<file path="src/rtl/irq_ctrl_pkg.sv">
// rtl/irq_ctrl_pkg.sv - shared constants and FSM state encoding for irq_ctrl
package irq_ctrl_pkg;

  localparam int NDEV = 8;
  localparam int VECW = 3;

  typedef enum logic [2:0] {
    S_IDLE  = 3'd0,
    S_PULSE = 3'd1,
    S_WAIT  = 3'd2,
    S_HELD  = 3'd3,
    S_DRAIN = 3'd4
  } state_t;

endpackage

</file>
<file path="src/rtl/irq_ctrl_prio_pick.sv">
// rtl/irq_ctrl_prio_pick.sv - winner select; fixed priority (bit 0 highest) or round-robin under IRQ_ROTATE_EN
import irq_ctrl_pkg::*;

module irq_prio_pick (
  input  logic [NDEV-1:0] eligible,
`ifdef IRQ_ROTATE_EN
  input  logic [VECW-1:0] ptr,
`endif
  output logic [VECW-1:0] idx,
  output logic            any
);

`ifdef IRQ_ROTATE_EN
  logic [VECW-1:0] j;

  // Walk farthest-to-nearest from ptr+1 so the last hit is the closest one after ptr.
  always_comb begin
    idx = '0;
    j   = '0;
    any = |eligible;
    for (int k = NDEV - 1; k >= 0; k--) begin
      j = ptr + VECW'(k) + 3'd1;
      if (eligible[j]) idx = j;
    end
  end
`else
  always_comb begin
    idx = '0;
    any = |eligible;
    for (int k = NDEV - 1; k >= 0; k--) begin
      if (eligible[k]) idx = VECW'(k);
    end
  end
`endif

endmodule

</file>
<file path="src/rtl/irq_ctrl.sv">
// rtl/irq_ctrl.sv - multi-source interrupt controller; IRQ_ROTATE_EN selects round-robin priority
import irq_ctrl_pkg::*;

module irq_ctrl #(
  parameter int IRQ_PULSE = 2
) (
  input  logic            clk4,
  input  logic            reset,
  input  logic [NDEV-1:0] nirq_dev,
  input  logic            nirqs,
  input  logic            nwr_mask,
  input  logic [NDEV-1:0] d_in,
  input  logic            nrd_vec,
  output logic            nirq,
  output logic [VECW-1:0] vec,
  output logic            vec_valid,
  output logic            spur,
  output logic [NDEV-1:0] pending,
  output logic [NDEV-1:0] mask
);

  logic [NDEV-1:0] sync1, sync2, sync3;
  logic [NDEV-1:0] fall, eligible, clr;
  logic [VECW-1:0] idx;
  logic            any;
  logic [3:0]      cnt;
  state_t          state, state_nx;
  logic            load_cnt, capture, ack;

  // sync3 is the previous synchronised sample; a 1->0 step marks a new request.
  assign fall     = sync3 & ~sync2;
  assign eligible = pending & mask;
  assign clr      = (capture && any) ? (NDEV'(1) << idx) : '0;

`ifdef IRQ_ROTATE_EN
  logic [VECW-1:0] ptr;

  irq_prio_pick u_pick (
    .eligible (eligible),
    .ptr      (ptr),
    .idx      (idx),
    .any      (any)
  );

  always_ff @(posedge clk4) begin
    if (reset)                ptr <= 3'd7;
    else if (capture && any)  ptr <= idx;
  end
`else
  irq_prio_pick u_pick (
    .eligible (eligible),
    .idx      (idx),
    .any      (any)
  );
`endif

  always_ff @(posedge clk4) begin
    if (reset) state <= S_IDLE;
    else       state <= state_nx;
  end

  always_comb begin
    state_nx = state;
    load_cnt = 1'b0;
    capture  = 1'b0;
    ack      = 1'b0;
    case (state)
      S_IDLE:  if (|eligible) begin state_nx = S_PULSE; load_cnt = 1'b1; end
      S_PULSE: if (cnt == 4'd1) state_nx = S_WAIT;
      S_WAIT:  if (!nirqs) begin state_nx = S_HELD; capture = 1'b1; end
      S_HELD:  if (!nrd_vec) begin state_nx = S_DRAIN; ack = 1'b1; end
      S_DRAIN: if (nirqs) state_nx = S_IDLE;
      default: state_nx = S_IDLE;
    endcase
  end

  always_ff @(posedge clk4) begin
    if (reset) begin
      sync1     <= '1;
      sync2     <= '1;
      sync3     <= '1;
      pending   <= '0;
      mask      <= '0;
      nirq      <= 1'b1;
      cnt       <= '0;
      vec       <= '0;
      vec_valid <= 1'b0;
      spur      <= 1'b0;
    end else begin
      sync1   <= nirq_dev;
      sync2   <= sync1;
      sync3   <= sync2;
      pending <= (pending & ~clr) | fall;
      if (!nwr_mask) mask <= d_in;

      if (load_cnt) begin
        cnt  <= 4'(IRQ_PULSE);
        nirq <= 1'b0;
      end else if (state == S_PULSE) begin
        if (cnt == 4'd1) begin
          cnt  <= '0;
          nirq <= 1'b1;
        end else begin
          cnt <= cnt - 4'd1;
        end
      end

      if (capture) begin
        vec_valid <= 1'b1;
        vec       <= any ? idx : '0;
        spur      <= ~any;
      end else if (ack) begin
        vec_valid <= 1'b0;
        spur      <= 1'b0;
      end
    end
  end

endmodule
</file>
<file path="config.mk">
export PLATFORM = ihp-sg13g2
export DESIGN_NAME = irq_ctrl
export DESIGN_NICKNAME = d
export VERILOG_FILES = /design/src/rtl/irq_ctrl_pkg.sv /design/src/rtl/irq_ctrl_prio_pick.sv /design/src/rtl/irq_ctrl.sv
export SDC_FILE = /design/constraint.sdc
export NUM_CORES = 1
export LEC_CHECK = 0
export BUFFER_PORTS_ARGS = -buffer_cell sg13g2_buf_2
export CORE_UTILIZATION = 50
export DETAILED_ROUTE_END_ITERATION = 10
export GPL_ROUTABILITY_DRIVEN = 1
export PLACE_DENSITY_LB_ADDON = 0.12
export SLEW_MARGIN = 20
export SYNTH_ARGS = -nofsm -noshare
export SYNTH_HDL_FRONTEND = slang
export SYNTH_HIERARCHICAL = 1
export SYNTH_SLANG_ARGS = --single-unit
export TNS_END_PERCENT = 10
</file>
<file path="constraint.sdc">
create_clock -name clk4 -period 0.97 [get_ports clk4]
set_clock_uncertainty 0.05 [all_clocks]
set_input_delay 0.097 -clock clk4 [delete_from_list [all_inputs] [get_ports clk4]]
set_output_delay 0.097 -clock clk4 [all_outputs]
set_load 0.05 [all_outputs]
</file>
==> summary.md, run 1 <==
| Metric | Value |
|---|---|
| Element type at the critical path start | flop |
| Maximum number of pins on one net before global-route repair | 9 |
| Clk sink count | 53 |
| Cell count after placement | 356 |
| Clock period minus final worst setup slack | 1.17 ns |
| Fraction of Metal2 tracks used by global routing | 0.169 |
| Worst setup slack before clock tree synthesis | -0.191 ns |
| Max incr delay on CP | 0.19 ns |
| DRT iter0 DRCs | 66 |
| Drt via density | 4.59 |
| Placer congestion estimate | 0.455 |
| Area of the core | 7930 um^2 |
| Total GRT Usage | 0.0633 |
| GR Metal3 Demand/Resource | 0.0934 |
| Count of nets after finishing | 409 |
| Grt peak-use layer | Metal2 |
| #FFs+latches synth | 53 |
| Final HPWL from detailed placement | 5320 um |
| Overall Power | 4.32 mW |
| Hold Vio Cnt, Final | 0 |
| Mean instance size in the synthesized netlist | 18.6 um^2 |
| Via count of the first global-routing pass | 1878 |
| DRC violation count after routing | 0 |
| Via count | 1804 |
| Number of CTS-inserted buffers | 9 |
| Growth of design area from synthesis to finish | 36.9% |
| Number of filler cells placed in the layout | 363 |
| Pint | 3.59 mW |
| Setup-violating endpoint count in the final report | 16 |
| Routed length per instance | 17.9 um |
| Critical Path End Type | flop |
| Horizontal die dimension | 127 um |
| Chip Height | 127 um |
| Pins over their fanout limit | 0 |
| Sequential cell area | 2630 um^2 |
| Switching power summed over all nets | 0.732 mW |
| Peak supply drop | 4.92 mV |
| I/O pins | 43 |
| Count of pins over their slew limit | 0 |
| Buffers plus inverters on the worst setup path | 0 |
| Flip-flop cell with the highest count after synthesis | sg13g2_dfrbpq_1 |
| Clock root cell | sg13g2_buf_4 |
| Cell area after synthesis | 4220 um^2 |
| Most common cell after layout, fill and taps aside | sg13g2_tiehi |
| Overflow left after global routing | 0 |
| Tap cell count | 0 |
| Share of the clock period used by the worst path after layout | 1.21 |
| Detail Route Metal3 WL | 2880 um |
| TritonCTS clock tree | built |
| Violations in the final reports | setup timing |
| Share of total power consumed by net switching | 0.169 |
| Global-route wire length before repair | 11300 um |
| RSZ-0062 raised after global routing | yes |
| Final critical-path setup slack | -0.200 ns |
| Transition time of the tightest slew-check pin | 0.206 ns |
| Slowest cell on the critical path | sg13g2_dfrbpq_2 |
| Bufs on Longest Clock Path | 2 |
| Post-synthesis cell count | 227 |
| Comb pwr share | 0.104 |
| Remaining number of nets flagged by the antenna check after routing | 0 |
| Leading cell types in the layout, fill and taps excluded | 53 x sg13g2_tiehi, 48 x sg13g2_buf_1, 46 x sg13g2_buf_2, 37 x sg13g2_dfrbpq_1, 27 x sg13g2_or2_1 |
| Max Cap Viol | 0 |
| CTS HTree Levels | 3 |
| Dominant cells by area after synthesis | sg13g2_dfrbpq_1 62%, sg13g2_or2_1 5.8%, sg13g2_a21oi_1 5.6% |
| Arrival time worst endpoint | 1.23 ns |
| Clock insertion delay at the later pin of the skew report | 0.23 ns |
| Class of the tightest hold or removal check | primary input to flop |
| Leakage power total | 171 nW |
| Sequential fraction of design power | 0.700 |
| Clock-pin slew of the registers on the worst-case setup and hold paths | 0.05 ns |
| Cell type with the highest aggregate area in the netlist | sg13g2_dfrbpq_1 |
| Number of non-filler instances in the completed layout | 393 |
| Portion of the post-synthesis area used by sequential elements | 0.616 |
| WL final | 7030 um |
| Routed wl Metal4 | 92 um |
| Multi-input gate area | 1570 um^2 |
| Critical Path, Cell by Cell | and2_2, nor2_2, nor2b_2, nor2b_2, nand3_1, o21ai_1, a21oi_1 |
| Clock power share | 0.196 |
| Final hold slack | 0.0272 ns |
| Maximum fanout encountered on the critical timing path | 5 |
| Worst setup path class | flop to flop |
| Number of warnings reported in the yosys synthesis log | 4 |
| Initial antenna violation count | 0 |
| Die footprint | 16100 um^2 |
| Ratio of cells with drive above 1 in the final layout | 0.244 |
| Worst R2R Setup Slack | -0.20 ns |
| Number of search-and-repair iterations in the first detailed-routing pass | 4 |
| Cell occurring most often along the worst timing path | sg13g2_nor2b_2 |
| Worst endpoint required time | 1.03 ns |
| Initial Utilization | 0.532 |
| Power density relative to cell area | 748 nW/um^2 |
| Largest delay share family, worst path | simple AND/OR/NAND/NOR gates |
| Count of input and output buffers | 42 |
| Synth cell types | 29 |
| Remaining max-slew budget at the tightest pin | 0.918 |
| Metal4 track utilization from global routing | 0.000296 |
| Result of the run | finished with violations |
| Row count | 23 |
| Routed Metal2 length | 4060 um |
| Antenna diode instance count | 0 |
| Achievable clock frequency | 855 MHz |
| Share of the synthesized area in the top cell type | 0.616 |
registers in the layout, summed over array words and instances, names as in the netlist:
signal     cells
vec_valid      1
nirq           1
sync2          8
sync1          8
state          3
cnt            4
spur           1
mask           8
vec            3
sync3          8
pending        8
per-stage QoR:
stage,util,setup TNS [ns],cell area (um^2)
2_1_floorplan,-,-1.12,4640
3_3_place_gp,0.664,-1.35,5260
3_5_place_dp,0.664,-1.63,5260
4_1_cts,0.718,-1.53,5690
5_1_grt,0.728,-2.89,5780
6_report,0.728,-1.86,5780
area by class of cell:
cell class / instances / share of cell area
multi-input cells: 160 / 0.271
flip-flops and latches: 53 / 0.455
clock inverters: 3 / 0.00283
clock buffers: 13 / 0.0276
tie cells: 53 / 0.0666
repair buffers: 106 / 0.172
inverters: 5 / 0.00471
worst register-to-register path, stage by stage, from the launching register on:
cell,delay [ns]
sg13g2_dfrbpq_2,0.19
sg13g2_and2_2,0.10
sg13g2_nor2_2,0.08
sg13g2_nor2b_2,0.13
sg13g2_nor2b_2,0.15
sg13g2_nand3_1,0.15
sg13g2_o21ai_1,0.13
sg13g2_a21oi_1,0.07
kinds of logic after synthesis:
kind of cell    after synthesis  synth area share
compound gates               43            0.0950
simple gates                113             0.250
buf+inv                      13            0.0241
other cells                   1           0.00172
xor+xnor                      4            0.0138
flops                        53             0.616
cell usage after synthesis, types with 3 or more instances:
cell,n
sg13g2_o21ai_1,12
sg13g2_a21oi_1,26
sg13g2_nand3_1,6
sg13g2_dfrbpq_1,53
sg13g2_buf_1,5
sg13g2_nor2_1,7
sg13g2_xnor2_1,3
sg13g2_or2_1,27
sg13g2_nor2b_1,4
sg13g2_nor2b_2,3
sg13g2_inv_1,5
sg13g2_a22oi_1,4
sg13g2_nand2b_1,19
sg13g2_nand2_1,19
sg13g2_nand3b_1,3
sg13g2_nor3_1,5
sg13g2_and2_1,10
power by group through the flow:
stage          Clock (mW)  Sequential [mW]  Combinational, mW
2_1_floorplan           0             3.13              0.195
3_3_place_gp            0             3.06              0.388
3_5_place_dp            0             3.06              0.392
4_1_cts             0.882             3.02              0.433
5_1_grt             0.962             3.02              0.494
6_report            0.847             3.02              0.450
timing repair:
action                                  in CTS  in global routing
hold buffers                                13                  2
gates resized for setup                      9                  7
endpoints found under the setup margin      18                 20
pin swaps                                   12                  6
endpoints found under the hold margin       13                  2
setup buffers                                3                  3
routing by layer:
layer | vias up | share of wire
Metal5 | - | 0
Metal4 | 0 | 0.013
Metal3 | 18 | 0.41
Metal2 | 713 | 0.58
Metal1 | 1073 | -
worst paths after layout:
path | from | endpoint | depth (start not counted)
setup reg to reg | mask[2] | pending[7] | 7
setup / recovery | mask[2] | pending[7] | 7
hold reg to reg | sync1[1] | sync2[1] | 1
hold / removal | d_in[2] | mask[2] | 3
(Power assumes the default switching activity.)
==> inputs of run 2 (changes only) <==
CORE_ASPECT_RATIO = 1.2   (was unset)
==> run 2 against run 1 <==
Net effect:
- the flow still finishes with violations (setup timing)
- die area rose by 0.17%
- setup slack got worse by 0.0035 ns
- power rose by 0.13%
- clock power rose by 0.6%
==> summary.md, run 2 (synthesis gave the netlist of run 1 again) <==
| Metric | Value |
|---|---|
| Hold Vio Cnt, Final | 0 (unchanged) |
| Routed length per instance | 18.2 um (+1.9%) |
| WHS Endpoint | mask[0] |
| Count of nets after finishing | 403 (-1.5%) |
| Total GRT Usage | 0.0640 (+0.000715) |
| Growth of design area from synthesis to finish | 36.0% |
| Overflow left after global routing | 0 (unchanged) |
| Multi-input gate area | 1560 um^2 (-0.46%) |
| Via count of the first global-routing pass | 1919 (+2.2%) |
| Number of filler cells placed in the layout | 381 (+5.0%) |
| Maximum number of pins on one net before global-route repair | 9 (unchanged) |
| Power density relative to cell area | 754 nW/um^2 (+0.79%) |
| Bufs on Longest Clock Path | 2 (unchanged) |
| RSZ-0062 raised after global routing | yes |
| Initial Utilization | 0.514 (-0.0181) |
| Number of CTS-inserted buffers | 9 (unchanged) |
| CTS HTree Levels | 3 (unchanged) |
| Beginning of the worst register-to-register path | mask[0] |
| Switching power summed over all nets | 0.738 mW (+0.81%) |
| Element type at the critical path start | flop |
| Clock-pin slew of the registers on the worst-case setup and hold paths | 0.05 ns (about the same) |
| DRC violation count after routing | 0 (unchanged) |
| Clock power share | 0.197 (about the same) |
| Horizontal die dimension | 119 um (-6.3%) |
| Ratio of cells with drive above 1 in the final layout | 0.248 (+0.00379) |
| Placer congestion estimate | 0.465 (+2.2%) |
| Max Cap Viol | 0 (unchanged) |
| Peak supply drop | 16.8 mV (+240%) |
| Number of search-and-repair iterations in the first detailed-routing pass | 4 (unchanged) |
| Die footprint | 16100 um^2 (+0.17%) |
| Critical Path End Type | flop |
| Remaining max-slew budget at the tightest pin | 0.910 (-0.00721) |
| Arrival time worst endpoint | 1.23 ns (about the same) |
| I/O pins | 43 (unchanged) |
| Chip Height | 136 um (+6.9%) |
| Comb pwr share | 0.104 (about the same) |
| Clock root cell | sg13g2_buf_4 |
| Maximum fanout encountered on the critical timing path | 4 (-1) |
| Fin util | 0.699 (-0.0294) |
| Worst setup path class | flop to flop |
| RR Endpoint | pending[3] |
| Remaining number of nets flagged by the antenna check after routing | 0 (unchanged) |
| Clock insertion delay at the later pin of the skew report | 0.23 ns (about the same) |
| Result of the run | finished with violations |
| Count of pins over their slew limit | 0 (unchanged) |
| Origin of the worst min-delay path | d_in[0] |
| Count of input and output buffers | 42 (unchanged) |
| Drt via density | 4.86 (+5.9%) |
| Final hold slack | 0.0115 ns (-0.0157 ns) |
| Final HPWL from detailed placement | 5540 um (+4.0%) |
| Clk sink count | 53 (unchanged) |
| WL final | 7060 um (+0.34%) |
| Worst R2R Setup Slack | -0.20 ns (about the same) |
| Tap cell count | 0 (unchanged) |
| Pins over their fanout limit | 0 (unchanged) |
| Number of cells on the worst reg-to-reg path | 9 (+2) |
| Sequential cell area | 2630 um^2 (unchanged) |
| Class of the tightest hold or removal check | primary input to flop |
| Antenna diode instance count | 0 (unchanged) |
| Row count | 26 (+13%) |
| Share of total power consumed by net switching | 0.171 (+0.00117) |
| Initial antenna violation count | 0 (unchanged) |
| Leading cell types in the layout, fill and taps excluded | 53 x sg13g2_tiehi, 49 x sg13g2_buf_2, 39 x sg13g2_buf_1, 37 x sg13g2_dfrbpq_1, 27 x sg13g2_or2_1 |
| Pint | 3.59 mW (about the same) |
| Achievable clock frequency | 852 MHz (-0.30%) |
| Setup-violating endpoint count in the final report | 18 (+2) |
| Most common cell after layout, fill and taps aside | sg13g2_tiehi |
| Leakage power total | 192 nW (+13%) |
| Via count | 1881 (+4.3%) |
| TritonCTS clock tree | built |
| Violations in the final reports | setup timing |
| DRT iter0 DRCs | 88 (+33%) |
| Worst endpoint required time | 1.03 ns (about the same) |
| Sequential fraction of design power | 0.699 (about the same) |
| Count of cells along the worst hold path | 3 (unchanged) |
| Global-route wire length before repair | 11500 um (+1.7%) |
| Final critical-path setup slack | -0.204 ns (-0.00346 ns) |
| Area of the core | 8210 um^2 (+3.5%) |
| Clock period minus final worst setup slack | 1.17 ns (+0.00346 ns) |
| Transition time of the tightest slew-check pin | 0.225 ns (+0.0181 ns) |
| Share of the clock period used by the worst path after layout | 1.21 (+0.00357) |
[run 2: layout make-up]
type	count	area share
inverter	5	0.00474
clock buffer	13	0.0278
timing repair buffer	100	0.168
sequential	53	0.458
tie	53	0.0670
clock inverter	3	0.00285
multi-input combinational	160	0.272
[run 2: power groups by stage]
stage | Clock, mW | Combinational [mW] | Sequential [mW]
3_3_place_gp | 0 | 0.392 | 3.06
3_5_place_dp | 0 | 0.398 | 3.06
5_1_grt | 0.963 | 0.500 | 3.02
6_report | 0.852 | 0.451 | 3.02
4_1_cts | 0.881 | 0.441 | 3.02
2_1_floorplan | 0 | 0.195 | 3.13
[run 2: what timing repair did]
| action | 4_1_cts | 5_1_grt |
|---|---|---|
| hold endpoints to repair | 16 | 0 |
| pin swaps | 15 | 12 |
| hold buffers | 14 | 0 |
| setup buffers | 4 | 3 |
| endpoints found under the setup margin | 18 | 20 |
| gates resized for setup | 11 | 6 |
[run 2: through the flow]
step,setup WS (ns),std cells,TNS [ns],instance area (um^2),total power [mW]
after floorplan,-0.140,279,-1.12,4640,3.32
after global placement,-0.217,350,-1.71,5220,3.45
after detailed placement,-0.217,350,-1.79,5220,3.46
after CTS,-0.199,384,-1.69,5680,4.34
after global routing,-0.287,387,-3.29,5740,4.48
final,-0.204,387,-1.88,5740,4.32
[run 2: critical path, cell delays in order (launching register included)]
cell,delay [ns]
sg13g2_dfrbpq_2,0.19
sg13g2_and2_1,0.08
sg13g2_buf_1,0.07
sg13g2_nor3_1,0.11
sg13g2_o21ai_1,0.09
sg13g2_nand2_2,0.07
sg13g2_buf_1,0.08
sg13g2_nand3b_1,0.10
sg13g2_o21ai_1,0.13
sg13g2_a21oi_1,0.08
[run 2: metal layers]
layer   up-vias  track usage  wire (um)
Metal1     1059            -          -
Metal2      794        0.176       4150
Metal3       28       0.0914       2810
Metal4        0            0        103
Metal5        -            0          0
[run 2: worst max path at each step]
stage,endpoint,depth (start not counted),startpoint
global placement,pending[2],8,pending[5]
detailed placement,pending[2],8,mask[2]
CTS,pending[5],7,pending[0]
global route,pending[2],8,pending[3]
finish,pending[3],9,mask[0]
floorplan,pending[6],7,mask[4]
